--- config.mk ---
export PLATFORM = asap7
export DESIGN_NAME = z80_bus_arbiter
export DESIGN_NICKNAME = d
export VERILOG_FILES = /design/src/rtl/z80_bus_pkg.sv /design/src/rtl/z80_bus_arbiter_rr_pick.sv /design/src/rtl/z80_bus_arbiter.sv
export SDC_FILE = /design/constraint.sdc
export NUM_CORES = 1
export LEC_CHECK = 0
export BUFFER_PORTS_ARGS = -buffer_cell BUFx2_ASAP7_75t_R
export CORE_UTILIZATION = 45
export CORNER = TC
export CTS_CLUSTER_SIZE = 40
export DETAILED_ROUTE_END_ITERATION = 10
export GPL_TIMING_DRIVEN = 0
export PLACE_DENSITY = 0.7
export SYNTH_ARGS = -nofsm -noshare
export SYNTH_HDL_FRONTEND = slang
export SYNTH_SLANG_ARGS = --single-unit
export TNS_END_PERCENT = 10
--- constraint.sdc ---
# times in ps, capacitances in fF
create_clock -name CPUCLK -period 269 [get_ports CPUCLK]
set_input_delay 26.9 -clock CPUCLK [delete_from_list [all_inputs] [get_ports CPUCLK]]
set_output_delay 26.9 -clock CPUCLK [all_outputs]
set_load 1 [all_outputs]
--- src/rtl/z80_bus_pkg.sv ---
// Shared types and constants for the Z80 bus arbiter.
package z80_bus_pkg;

  // Width of the owner index; wide enough for up to 8 requesters.
  localparam int OWNER_W = 3;

  // Width of the hold and gap counters; both limits are at most 255.
  localparam int CNT_W = 8;

  typedef enum logic [2:0] {
    IDLE    = 3'd0,
    REQ     = 3'd1,
    GRANT   = 3'd2,
    TURN    = 3'd3,
    RELEASE = 3'd4
  } arb_state_t;

  // Counter increment that sticks at its limit instead of wrapping.
  function automatic logic [CNT_W-1:0] satInc(input logic [CNT_W-1:0] value,
                                              input logic [CNT_W-1:0] limit);
    return (value >= limit) ? value : value + CNT_W'(1);
  endfunction

endpackage

--- src/rtl/z80_bus_arbiter_rr_pick.sv ---
// Combinational round-robin winner search: first set request above ptr, wrapping.
module rr_pick
  import z80_bus_pkg::*;
#(
  parameter int NREQ = 4
) (
  input  logic [NREQ-1:0]    req,
  input  logic [OWNER_W-1:0] ptr,
  output logic [NREQ-1:0]    winOneHot,
  output logic [OWNER_W-1:0] winIdx,
  output logic               winValid
);

  // candIdx[k] is the requester examined at search position k (ptr+1+k mod NREQ).
  logic [OWNER_W-1:0] candIdx [NREQ];
  logic [NREQ-1:0]    candHit;

  generate
    for (genvar gi = 0; gi < NREQ; gi++) begin : g_cand
      assign candIdx[gi] = OWNER_W'((int'(ptr) + gi + 1) % NREQ);
    end
  endgenerate

  // Look up whether the requester at each search position is asking for the bus.
  always_comb begin
    candHit = '0;
    for (int k = 0; k < NREQ; k++) begin
      for (int j = 0; j < NREQ; j++) begin
        if (candIdx[k] == OWNER_W'(j)) begin
          candHit[k] = req[j];
        end
      end
    end
  end

  // Lowest search position wins, so scan from the far end and let nearer hits override.
  always_comb begin
    winIdx = '0;
    for (int k = NREQ - 1; k >= 0; k--) begin
      if (candHit[k]) begin
        winIdx = candIdx[k];
      end
    end
  end

  assign winValid = |candHit;

  // Expand the winning index into a one-hot grant vector.
  always_comb begin
    winOneHot = '0;
    for (int k = 0; k < NREQ; k++) begin
      winOneHot[k] = winValid && (winIdx == OWNER_W'(k));
    end
  end

endmodule

--- src/rtl/z80_bus_arbiter.sv ---
// Z80 bus arbiter: requests the bus from the CPU and hands it to one requester at a time,
// rotating round-robin with a bounded hold while others wait.
module z80_bus_arbiter
  import z80_bus_pkg::*;
#(
  parameter int NREQ     = 4,
  parameter int MAX_HOLD = 64,
  parameter int CPU_GAP  = 4
) (
  input  logic               CPUCLK,
  input  logic               RESET,
  input  logic               nBUSACK,
  input  logic [NREQ-1:0]    req,
  output logic               nBUSRQ,
  output logic [NREQ-1:0]    gnt,
  output logic [OWNER_W-1:0] owner,
  output logic               busy
);

  localparam logic [CNT_W-1:0] HOLD_LIM = CNT_W'(MAX_HOLD);
  localparam logic [CNT_W-1:0] GAP_LIM  = CNT_W'(CPU_GAP);

  arb_state_t         stateReg, stateNext;
  logic [OWNER_W-1:0] ptrReg, ptrNext;
  logic [CNT_W-1:0]   holdCntReg, holdCntNext;
  logic [CNT_W-1:0]   gapCntReg, gapCntNext;

  logic               nBusRqNext;
  logic [NREQ-1:0]    gntNext;
  logic [OWNER_W-1:0] ownerNext;
  logic               busyNext;

  logic [NREQ-1:0]    pickOneHot;
  logic [OWNER_W-1:0] pickIdx;
  logic               pickValid;

  logic anyReq;
  logic ownerReq;
  logic rivalReq;
  logic holdExpired;
  logic gapDone;
  logic newGrant;

  // The registered gnt vector doubles as the current owner's mask.
  assign anyReq      = |req;
  assign ownerReq    = |(req & gnt);
  assign rivalReq    = |(req & ~gnt);
  assign holdExpired = (holdCntReg == HOLD_LIM);
  assign gapDone     = (gapCntReg == GAP_LIM);
  assign newGrant    = (stateNext == GRANT) && (stateReg != GRANT);
  assign ptrNext     = newGrant ? pickIdx : ptrReg;

  rr_pick #(
    .NREQ(NREQ)
  ) uPick (
    .req      (req),
    .ptr      (ptrReg),
    .winOneHot(pickOneHot),
    .winIdx   (pickIdx),
    .winValid (pickValid)
  );

  // State and round-robin pointer; pointer starts at NREQ-1 so requester 0 goes first.
  always_ff @(posedge CPUCLK) begin
    if (RESET) begin
      stateReg <= IDLE;
      ptrReg   <= OWNER_W'(NREQ - 1);
    end else begin
      stateReg <= stateNext;
      ptrReg   <= ptrNext;
    end
  end

  // Next-state rules; a high nBUSACK while we own the bus is a protocol error and wins.
  always_comb begin
    stateNext = stateReg;
    case (stateReg)
      IDLE: begin
        if (anyReq && gapDone) stateNext = REQ;
      end
      REQ: begin
        // A Z80 bus request cannot be withdrawn, so wait for the acknowledge regardless.
        if (!nBUSACK) stateNext = pickValid ? GRANT : RELEASE;
      end
      GRANT: begin
        if (nBUSACK)                       stateNext = RELEASE;
        else if (!ownerReq)                stateNext = TURN;
        else if (holdExpired && rivalReq)  stateNext = TURN;
      end
      TURN: begin
        if (nBUSACK)        stateNext = RELEASE;
        else if (pickValid) stateNext = GRANT;
        else                stateNext = RELEASE;
      end
      RELEASE: begin
        if (nBUSACK) stateNext = IDLE;
      end
      default: stateNext = IDLE;
    endcase
  end

  // Output values for the state being entered, so every output comes straight from a flop.
  always_comb begin
    nBusRqNext = 1'b1;
    gntNext    = '0;
    ownerNext  = owner;
    busyNext   = (stateNext != IDLE);
    case (stateNext)
      REQ, TURN: begin
        nBusRqNext = 1'b0;
      end
      GRANT: begin
        nBusRqNext = 1'b0;
        if (newGrant) begin
          gntNext   = pickOneHot;
          ownerNext = pickIdx;
        end else begin
          gntNext = gnt;
        end
      end
      default: begin
        nBusRqNext = 1'b1;
      end
    endcase
  end

  // Hold counter runs 1..MAX_HOLD during a grant; gap counter measures CPU time after release.
  always_comb begin
    holdCntNext = '0;
    if (newGrant) begin
      holdCntNext = CNT_W'(1);
    end else if ((stateReg == GRANT) && (stateNext == GRANT)) begin
      holdCntNext = satInc(holdCntReg, HOLD_LIM);
    end

    gapCntNext = gapCntReg;
    if ((stateReg == RELEASE) && (stateNext == IDLE)) begin
      gapCntNext = '0;
    end else if (stateReg == IDLE) begin
      gapCntNext = satInc(gapCntReg, GAP_LIM);
    end
  end

  // Counter registers; the gap starts satisfied so the first request goes out at once.
  always_ff @(posedge CPUCLK) begin
    if (RESET) begin
      holdCntReg <= '0;
      gapCntReg  <= GAP_LIM;
    end else begin
      holdCntReg <= holdCntNext;
      gapCntReg  <= gapCntNext;
    end
  end

  // Registered outputs.
  always_ff @(posedge CPUCLK) begin
    if (RESET) begin
      nBUSRQ <= 1'b1;
      gnt    <= '0;
      owner  <= '0;
      busy   <= 1'b0;
    end else begin
      nBUSRQ <= nBusRqNext;
      gnt    <= gntNext;
      owner  <= ownerNext;
      busy   <= busyNext;
    end
  end

endmodule

==> results of run 1 <==
layout by cell type (no fill, tap or decap), types with 2 or more instances in the layout:
cell	count
AND2x2	11
AND3x1	8
AND4x1	5
AO21x1	7
AO22x1	3
AOI21x1	3
AOI22x1	3
BUFx2	19
BUFx3	2
BUFx4f	4
DFFHQNx1	29
INVx1	21
NAND2x1	3
NOR2x1	12
OA21x2	10
OAI21x1	3
OR2x2	5
OR3x1	6
OR4x1	2
OR4x2	2
XNOR2x2	2
XOR2x2	4
layout make-up:
type                    instances  share of cell area (%)
repair buffers                 12                    3.67
plain buffers                   7                    2.94
multi-input cells              99                    44.6
clock buffers                   8                    3.37
well taps                      48                    5.88
flip-flops and latches         29                    35.5
tie cells                       1                   0.184
inverters                      21                    3.86
power groups by stage:
stage          clock, mW  sequential [mW]  combinational (mW)
6_report          0.0916            0.138              0.0440
5_1_grt           0.0974            0.139              0.0462
4_1_cts           0.0931            0.138              0.0441
3_5_place_dp           0            0.144              0.0436
3_3_place_gp           0            0.144              0.0432
2_1_floorplan          0            0.143              0.0366
tightest hold or removal path: cells and delay by family:
| family | cells | cell delay [ps] |
|---|---|---|
| buffers and inverters | 2 | 35 |
| AO/OA/AOI/OAI | 1 | 10 |
sequential cells by signal, summed over array words and instances, names as in the netlist:
signal,count
ptrReg,2
gnt,4
busy,1
stateReg,3
holdCntReg,8
gapCntReg,8
nBUSRQ,1
owner,2
logic make-up (layout without fill, tap and decap cells):
kind of cell	count (synthesis)	after routing	share of synthesized area, %
other	1	1	0.211
buffers and inverters	28	48	7.81
DFF	29	29	40.8
and+or+nand+nor	58	58	26.9
AOI/OAI and AO/OA	35	35	19.7
xor gates and xnor gates	6	6	4.64
layer usage:
metal	GRT usage (%)	routed length (µm)	up-vias
M1	-	-	567
M2	11.4	120	735
M3	11.6	165	58
M4	2.31	22	19
M5	2.97	20	2
M6	0	0	0
M7	0	0	-
worst max path at each step:
| stage | slack (ps) | to | cells after the start |
|---|---|---|---|
| after CTS | 28 | gnt[2] | 5 |
| final | 28 | gnt[2] | 5 |
| after global routing | 21 | gnt[2] | 5 |
| after global placement | 29 | holdCntReg[5] | 5 |
| after floorplan | 36 | holdCntReg[5] | 5 |
| after detailed placement | 27 | holdCntReg[5] | 5 |
==> reports/metrics.yaml, run 1 <==
power_and_ir_drop:
  p_int_mw: 0.204
  p_leak_nw: 21.4
  netSwitchingFraction_pct: 25.6
  power_mw: 0.274
  clockPowerShare_pct: 33.4
  pwr-share-comb_pct: 16.1
  p_sw_mw: 0.0702
  ir_worst_vdd_mv: 2.26
  power_density_nw_per_um2: 11500
  p_seq_share_pct: 50.5
logic_synthesis:
  yosysUniqueCellTypes: 34
  syn_area_um2: 20.7
  synthTopCellsByArea: "DFFHQNx1 41%, NOR2x1 5.1%, OA21x2 4.9%"
  synth.most_common_cell: "DFFHQNx1"
  synthCells: 157
  synth_warnings: 1
  ys.flop_type: "DFFHQNx1"
  avgSynthCellArea_um2: 0.132
  synth_top_area_cell: "DFFHQNx1"
  yosysSeqAreaShare_pct: 40.8
  syn_nets: 164
  netlist.area_leader.share_pct: 40.8
  async_reset_ff_share_pct: 0
  ys_ff_latch: 29
  synthTopCellsByCount: "29 x DFFHQNx1, 21 x INVx1, 12 x NOR2x1, 11 x AND2x2, 10 x OA21x2"
placed_design:
  place_ws_ps: 27.1
  placed_cell_area_um2: 22.9
  gp_congestion: 0.503
  dpl.hpwl_um: 252
  dp.cells: 216
  port_buffers: 11
job:
  cap_violations: 0
timing:
  fin_hold_ws_ps: 8.75
  tightest_slew_ps: 56.7
  min_period_ps: 241
  setup_tns_ps: 0
  maxSlewHeadroom_pct: 82.3
  period_share_pct: 89.6
  finalMaxSlewViolations: 0
  rsz0062_at_grt: "false"
  skew_ps: 4.03
  finalWorstSetupSlack_ps: 27.9
  finalSetupViolations: 0
  final_hold_viol_count: 0
  timing.fmax_mhz: 4150
clock_tree:
  htree_levels: 2
  cts-root-buf: "BUFx2"
  cts_buffers: 5
  cts_resized: 0
  clk_pin_slew_ps: 28
  cts_tree: "built"
  cts.sinks: 29
  postCtsHoldBufs: 1
  cts_max_path_buffers: 2
  clk_latency_ps: 50
  postCtsSetupBuffers: 0
setup_path:
  critPathSlowestCell: "DFFHQNx1"
  path_delay_family: "compound AO/OA/AOI/OAI gates"
  crit_start: "holdCntReg[3]"
  path_buf_inv: 0
  arrival_ps: 288
  rr_endpoint: "gnt[2]"
  r2r_cells: 5
  cpPeakStageDelay_ps: 69
  cp-start-kind: "flop"
  reg2reg_setup_slack_ps: 28
  cp.required_ps: 316
  crit_chain: "AND4x1 -> AND5x1 -> AOI22x1 -> OA21x2 -> OA211x2"
  end_kind: "flop"
  criticalPathCategory: "flop to flop"
  r2r-start: "holdCntReg[3]"
  path_max_fanout: 5
detailed_routing:
  ant_nets: 0
  drc: 0
  firstDrtPassIters: 3
  viasPerCell: 6.14
  drt_iter0_markers: 8
  drt-wirelength-per-cell_um: 1.46
  totalWireLength_um: 329
  dr_total_vias: 1381
final_layout:
  nets: 183
  syn_to_final_growth_pct: 14.8
  multi_input_area_um2: 10.6
  fin_cells: 225
  drive_gt1_share_pct: 36.7
  seq_area_um2: 8.46
  stdcell_area_um2: 23.8
  utilization_pct: 54.4
  nFillCells: 228
  antennaDiodeCount: 0
global_routing:
  grt_pass1_vias: 1371
  grt.total_usage_pct: 5.79
  grt_start_max_net_pins: 11
  grt_pass1_wl_um: 569
  grt_remaining_overflow: 0
run_status:
  status: "finished, final reports clean"
die:
  fp-row-count: 24
  fp.coreArea_um2: 43.7
  die_w_um: 8.79
  io_pins: 16
  die_area_um2: 77.2
  die_y_um: 8.79
  initial_core_util_pct: 47.4
hold_path:
  hp-class: "input pin to flop"
  holdPathEnd: "busy"
  min_from: "RESET"
  whs_path_depth: 3
Power figures use the tool's default switching activity.
==> run 2: changes to the inputs <==
CORE_UTILIZATION = 35   (was 45)
PLACE_DENSITY = 0.59   (was 0.7)
==> reports/metrics.yaml, run 2 (synthesis gave the netlist of run 1 again) <==
detailed_routing:
  dr_total_vias: 1351  # -2.2%
  drt-wirelength-per-cell_um: 1.42  # -2.6%
  ant_nets: 0  # unchanged
  viasPerCell: 5.80  # -5.5%
  drc: 0  # unchanged
  totalWireLength_um: 332  # +0.91%
  drt_iter0_markers: 26  # +18
  firstDrtPassIters: 2  # -1
power_and_ir_drop:
  p_seq_share_pct: 43.8  # -6.7 points
  pwr-share-comb_pct: 14.0  # -2.1 points
  p_leak_nw: 22.1  # +3.5%
  p_sw_mw: 0.0732  # +4.2%
  netSwitchingFraction_pct: 23.2  # -2.5 points
  clockPowerShare_pct: 42.2  # +8.8 points
  power_density_nw_per_um2: 12900  # +12%
  p_int_mw: 0.242  # +19%
  ir_worst_vdd_mv: 3.58  # +59%
placed_design:
  gp_congestion: 0.515  # +2.4%
  dp.cells: 224  # +3.7%
  dpl.hpwl_um: 261  # +3.7%
  port_buffers: 11  # unchanged
global_routing:
  grt.total_usage_pct: 4.68  # -1.1 points
  grtUsagem2_pct: 10.9  # -0.43 points
  use_m3_pct: 8.72  # -2.9 points
  grt_remaining_overflow: 0  # unchanged
  m4_usage_pct: 1.98  # -0.32 points
  grt_pass1_vias: 1344  # -2.0%
  grt_pass1_wl_um: 591  # +3.9%
  top_usage_layer: "M2"
  grt_start_max_net_pins: 11  # unchanged
setup_path:
  critPathSlowestCell: "DFFHQNx1"
  criticalPathCategory: "flop to flop"
  r2r_cells: 5  # unchanged
  reg2reg_setup_slack_ps: 21  # -7 ps
  crit_start: "holdCntReg[7]"
  end_kind: "flop"
  cp-start-kind: "flop"
  rr_endpoint: "holdCntReg[5]"
  cpPeakStageDelay_ps: 66  # -3 ps
  arrival_ps: 287  # about the same
  path_max_fanout: 4  # -1
  endpoint: "holdCntReg[5]"
  crit_chain: "NAND2x1 -> OR4x1 -> OR3x1 -> XOR2x2 -> AND2x2"
  cp.required_ps: 308  # -8 ps
  r2r-start: "holdCntReg[7]"
run_status:
  status: "finished, final reports clean"
timing:
  finalSetupViolations: 0  # unchanged
  finalMaxSlewViolations: 0  # unchanged
  skew_ps: 5.25  # +1.22 ps
  tightest_slew_ps: 55.9  # -0.830 ps
  setup_tns_ps: 0  # unchanged
  maxSlewHeadroom_pct: 82.5  # +0.26 points
  timing.fmax_mhz: 4030  # -2.9%
  min_period_ps: 248  # +7.31 ps
  rsz0062_at_grt: "false"
  final_hold_viol_count: 0  # unchanged
  period_share_pct: 92.3  # +2.7 points
clock_tree:
  clk_pin_slew_ps: 31  # +4 ps
  htree_levels: 2  # unchanged
  clk_latency_ps: 51  # about the same
  cts_buffers: 5  # unchanged
  cts_tree: "built"
  cts_resized: 0  # unchanged
  cts-root-buf: "BUFx2"
  cts.sinks: 29  # unchanged
  cts_max_path_buffers: 2  # unchanged
  postCtsSetupBuffers: 0  # unchanged
final_layout:
  nets: 183  # unchanged
  final_common_cell: "DFFHQNx1"
  syn_to_final_growth_pct: 17.9
  antennaDiodeCount: 0  # unchanged
  drive_gt1_share_pct: 36.7  # unchanged
  fin_cells: 233  # +3.6%
  largestRegisters: "gapCntReg: 8 flops, holdCntReg: 8 flops, gnt: 4 flops"
  final_cell_mix: "29 x DFFHQNx1, 21 x INVx1, 19 x BUFx2"
die:
  die_area_um2: 94.0  # +22%
  die_w_um: 9.70  # +10%
  fp-row-count: 28  # +17%
  die_y_um: 9.70  # +10%
  fp.coreArea_um2: 58.0  # +33%
  io_pins: 16  # unchanged
  initial_core_util_pct: 35.8  # -12 points
job:
  cap_violations: 0  # unchanged
hold_path:
  hp-class: "input pin to flop"
  whs_path_depth: 3  # unchanged
## run 2: cell types whose count changed in the layout (fill, tap and decap cells not counted)
cell | before | now
BUFx4f | 4 | 2
BUFx10 | 1 | 2
BUFx24 | 0 | 1
## run 2: through the flow
| step | hold WS (ps) | setup WS, ps | util (%) | area (µm²) | total power, mW |
|---|---|---|---|---|---|
| 3_5_place_dp | 48.7 | 25.1 | 40.0 | 23.2 | 0.188 |
| 4_1_cts | 6.07 | 21.0 | 42.2 | 24.5 | 0.317 |
| 6_report | 6.55 | 20.6 | 42.2 | 24.5 | 0.316 |
| 3_3_place_gp | 48.0 | 29.4 | 40.0 | 23.2 | 0.187 |
| 2_1_floorplan | 44.6 | 36.3 | - | 20.7 | 0.180 |
| 5_1_grt | 4.30 | 13.5 | 42.2 | 24.5 | 0.325 |
## run 2: worst min path at each step
stage               slack (ps)   from  endpoint
finish                       7  RESET      busy
global route                 4  RESET      busy
CTS                          6  RESET      busy
detailed placement          49  RESET      busy
global placement            48  RESET      busy
floorplan                   45  RESET      busy
## run 2: layout make-up
| cell class | count | area, µm² |
|---|---|---|
| well taps | 56 | 1.63 |
| inverters | 21 | 0.919 |
| repair buffers | 12 | 0.875 |
| plain buffers | 7 | 0.700 |
| multi-input cells | 99 | 10.6 |
| clock buffers | 8 | 1.21 |
| fillers | 294 | 33.5 |
| tie cells | 1 | 0.0437 |
| flip-flops and latches | 29 | 8.46 |
## run 2: timing repair
action                                  in CTS  in global routing
endpoints found under the setup margin       0                  0
hold buffers                                 1                  0
endpoints found under the hold margin        4                  0
## run 2: critical path, delay by kind of cell (launching register included)
family,cells,cell delay (ps)
simple gates,4,132
flops,1,66
xor+xnor,1,38
## run 2: power by group through the flow
stage               Clock, mW  Combinational, mW  Sequential [mW]
floorplan                   0             0.0366            0.143
global placement            0             0.0434            0.144
detailed placement          0             0.0439            0.144
CTS                     0.134             0.0446            0.138
global route            0.139             0.0467            0.139
finish                  0.133             0.0442            0.138
## run 2: routing by layer
| metal | routed length (µm) | vias to the layer above |
|---|---|---|
| M1 | - | 567 |
| M2 | 145 | 727 |
| M3 | 154 | 49 |
| M4 | 25 | 8 |
| M5 | 5 | 0 |
| M6 | 0 | 0 |
| M7 | 0 | - |
==> run 3: changes to the inputs <==
BUFFER_PORTS_ARGS = unset   (was -buffer_cell BUFx2_ASAP7_75t_R)
DONT_BUFFER_PORTS = 1   (was unset)
PLACE_DENSITY = 0.56   (was 0.59)
==> reports/metrics.yaml, run 3 (synthesis gave the netlist of run 1 again) <==
run_status:
  status: "finished, final reports clean"
setup_path:
  r2r-start: "holdCntReg[7]"
  reg2reg_setup_slack_ps: 25  # +5 ps
  cp-start-kind: "flop"
  cp.required_ps: 308  # about the same
  path_max_fanout: 4  # unchanged
  critPathSlowestCell: "DFFHQNx1"
  crit_chain: "NAND2x1 -> OR4x1 -> OR3x1 -> XOR2x2 -> AND2x2"
  r2r_cells: 5  # unchanged
  end_kind: "flop"
  criticalPathCategory: "flop to flop"
  rr_endpoint: "holdCntReg[5]"
  cpPeakStageDelay_ps: 65  # about the same
  arrival_ps: 283  # -4 ps
power_and_ir_drop:
  p_sw_mw: 0.0657  # -10%
  power_density_nw_per_um2: 10800  # -16%
  p_leak_nw: 19.9  # -10%
  p_seq_share_pct: 55.6  # +12 points
  power_mw: 0.249  # -21%
  pwr-share-comb_pct: 16.1  # +2.1 points
  netSwitchingFraction_pct: 26.4  # +3.2 points
  p_int_mw: 0.183  # -25%
  ir_worst_vdd_mv: 2.72  # -24%
  clockPowerShare_pct: 28.3  # -14 points
final_layout:
  multi_input_area_um2: 10.6  # unchanged
  fin_cells: 221  # -5.2%
  syn_to_final_growth_pct: 10.9
  antennaDiodeCount: 0  # unchanged
  final_cell_mix: "29 x DFFHQNx1, 21 x INVx1, 12 x NOR2x1"
  drive_gt1_share_pct: 32.1  # -4.6 points
  final_common_cell: "DFFHQNx1"
  stdcell_area_um2: 23.0  # -6.0%
  nFillCells: 298  # +1.4%
  nets: 172  # -6.0%
  seq_area_um2: 8.46  # unchanged
  largestRegisters: "gapCntReg: 8 flops, holdCntReg: 8 flops, gnt: 4 flops"
placed_design:
  gp_congestion: 0.539  # +4.6%
  port_buffers: 0  # -11
  placed_cell_area_um2: 22.4  # -3.5%
  dp.cells: 213  # -4.9%
  dpl.hpwl_um: 261  # about the same
die:
  die_w_um: 9.70  # unchanged
  io_pins: 16  # unchanged
  fp-row-count: 28  # unchanged
  initial_core_util_pct: 35.8  # unchanged
  die_area_um2: 94.0  # unchanged
  die_y_um: 9.70  # unchanged
  fp.coreArea_um2: 58.0  # unchanged
timing:
  timing.fmax_mhz: 4100  # +1.9%
  finalMaxSlewViolations: 0  # unchanged
  finalSetupViolations: 0  # unchanged
  final_hold_viol_count: 0  # unchanged
  tightest_slew_ps: 57.1  # +1.19 ps
  rsz0062_at_grt: "false"
  maxSlewHeadroom_pct: 82.2  # -0.37 points
  min_period_ps: 244  # -4.52 ps
  period_share_pct: 90.6  # -1.7 points
  skew_ps: 3.93  # -1.32 ps
  setup_tns_ps: 0  # unchanged
detailed_routing:
  viasPerCell: 5.96  # +2.8%
  drc: 0  # unchanged
  ant_nets: 0  # unchanged
  dr_total_vias: 1317  # -2.5%
  totalWireLength_um: 331  # -0.30%
  drt-wirelength-per-cell_um: 1.50  # +5.1%
  firstDrtPassIters: 3  # +1
  drt_iter0_markers: 38  # +46%
global_routing:
  grt_start_max_net_pins: 11  # unchanged
  grt.total_usage_pct: 4.56  # -0.12 points
  grt_remaining_overflow: 0  # unchanged
  grt_pass1_wl_um: 565  # -4.4%
  grt_pass1_vias: 1325  # -1.4%
clock_tree:
  cts_buffers: 5  # unchanged
  cts-root-buf: "BUFx2"
  cts_max_path_buffers: 2  # unchanged
  cts.sinks: 29  # unchanged
  clk_pin_slew_ps: 26  # -6 ps
  cts_tree: "built"
  clk_latency_ps: 48  # -3 ps
  htree_levels: 2  # unchanged
hold_path:
  holdPathEnd: "busy"
  min_from: "RESET"
  hp-class: "input pin to flop"
  whs_path_depth: 3  # unchanged
job:
  cap_violations: 0  # unchanged
[run 3: changes by cell type in the layout (fill, tap and decap cells not counted), sizes merged]
cell / previous run / this run
BUF: 27 / 15
[run 3: worst max-delay path by stage]
stage | slack, ps | end | from | cells past startpoint
2_1_floorplan | 36 | holdCntReg[5] | holdCntReg[7] | 5
5_1_grt | 19 | holdCntReg[5] | holdCntReg[7] | 5
3_5_place_dp | 24 | holdCntReg[5] | holdCntReg[7] | 5
6_report | 25 | holdCntReg[5] | holdCntReg[7] | 5
4_1_cts | 24 | holdCntReg[5] | holdCntReg[7] | 5
3_3_place_gp | 27 | holdCntReg[5] | holdCntReg[7] | 5
[run 3: critical path: cells and delay by family, from the launching register on]
family / cells / cell delay [ps]
simple gates: 4 / 132
xor+xnor: 1 / 37
flops: 1 / 65
[run 3: power groups by stage]
stage / Sequential [mW] / Combinational, mW / Clock, mW
2_1_floorplan: 0.143 / 0.0366 / 0
3_3_place_gp: 0.144 / 0.0396 / 0
3_5_place_dp: 0.144 / 0.0399 / 0
4_1_cts: 0.138 / 0.0403 / 0.0717
5_1_grt: 0.139 / 0.0423 / 0.0754
6_report: 0.138 / 0.0400 / 0.0703
[run 3: timing repair]
item / CTS / global route
setup buffers: 0 / 0
gates resized for setup: 0 / 0
hold endpoints to repair: 4 / 0
hold buffers: 1 / 0
[run 3: per-layer routing]
layer / wire length (µm) / vias to the layer above / global-route usage [%]
M6: 0 / 0 / 0
M1: - / 544 / -
M3: 161 / 50 / 9.30
M7: 0 / - / 0
M4: 21 / 17 / 1.90
M5: 15 / 0 / 1.80
M2: 132 / 706 / 9.19
[run 3: cell type report]
type	count	share of cell area (%)
multi-input cells	99	46.2
flip-flops and latches	29	36.8
well taps	56	7.10
inverters	21	3.99
plain buffers	7	3.04
clock buffers	7	2.41
repair buffers	1	0.317
tie cells	1	0.190
[run 3: per-stage QoR]
step	setup slack, ps	util [%]	hold slack (ps)
2_1_floorplan	36.3	-	44.6
3_3_place_gp	27.3	38.6	48.5
3_5_place_dp	24.0	38.6	48.3
4_1_cts	24.5	39.7	8.74
5_1_grt	19.2	39.7	8.30
6_report	25.2	39.7	9.12
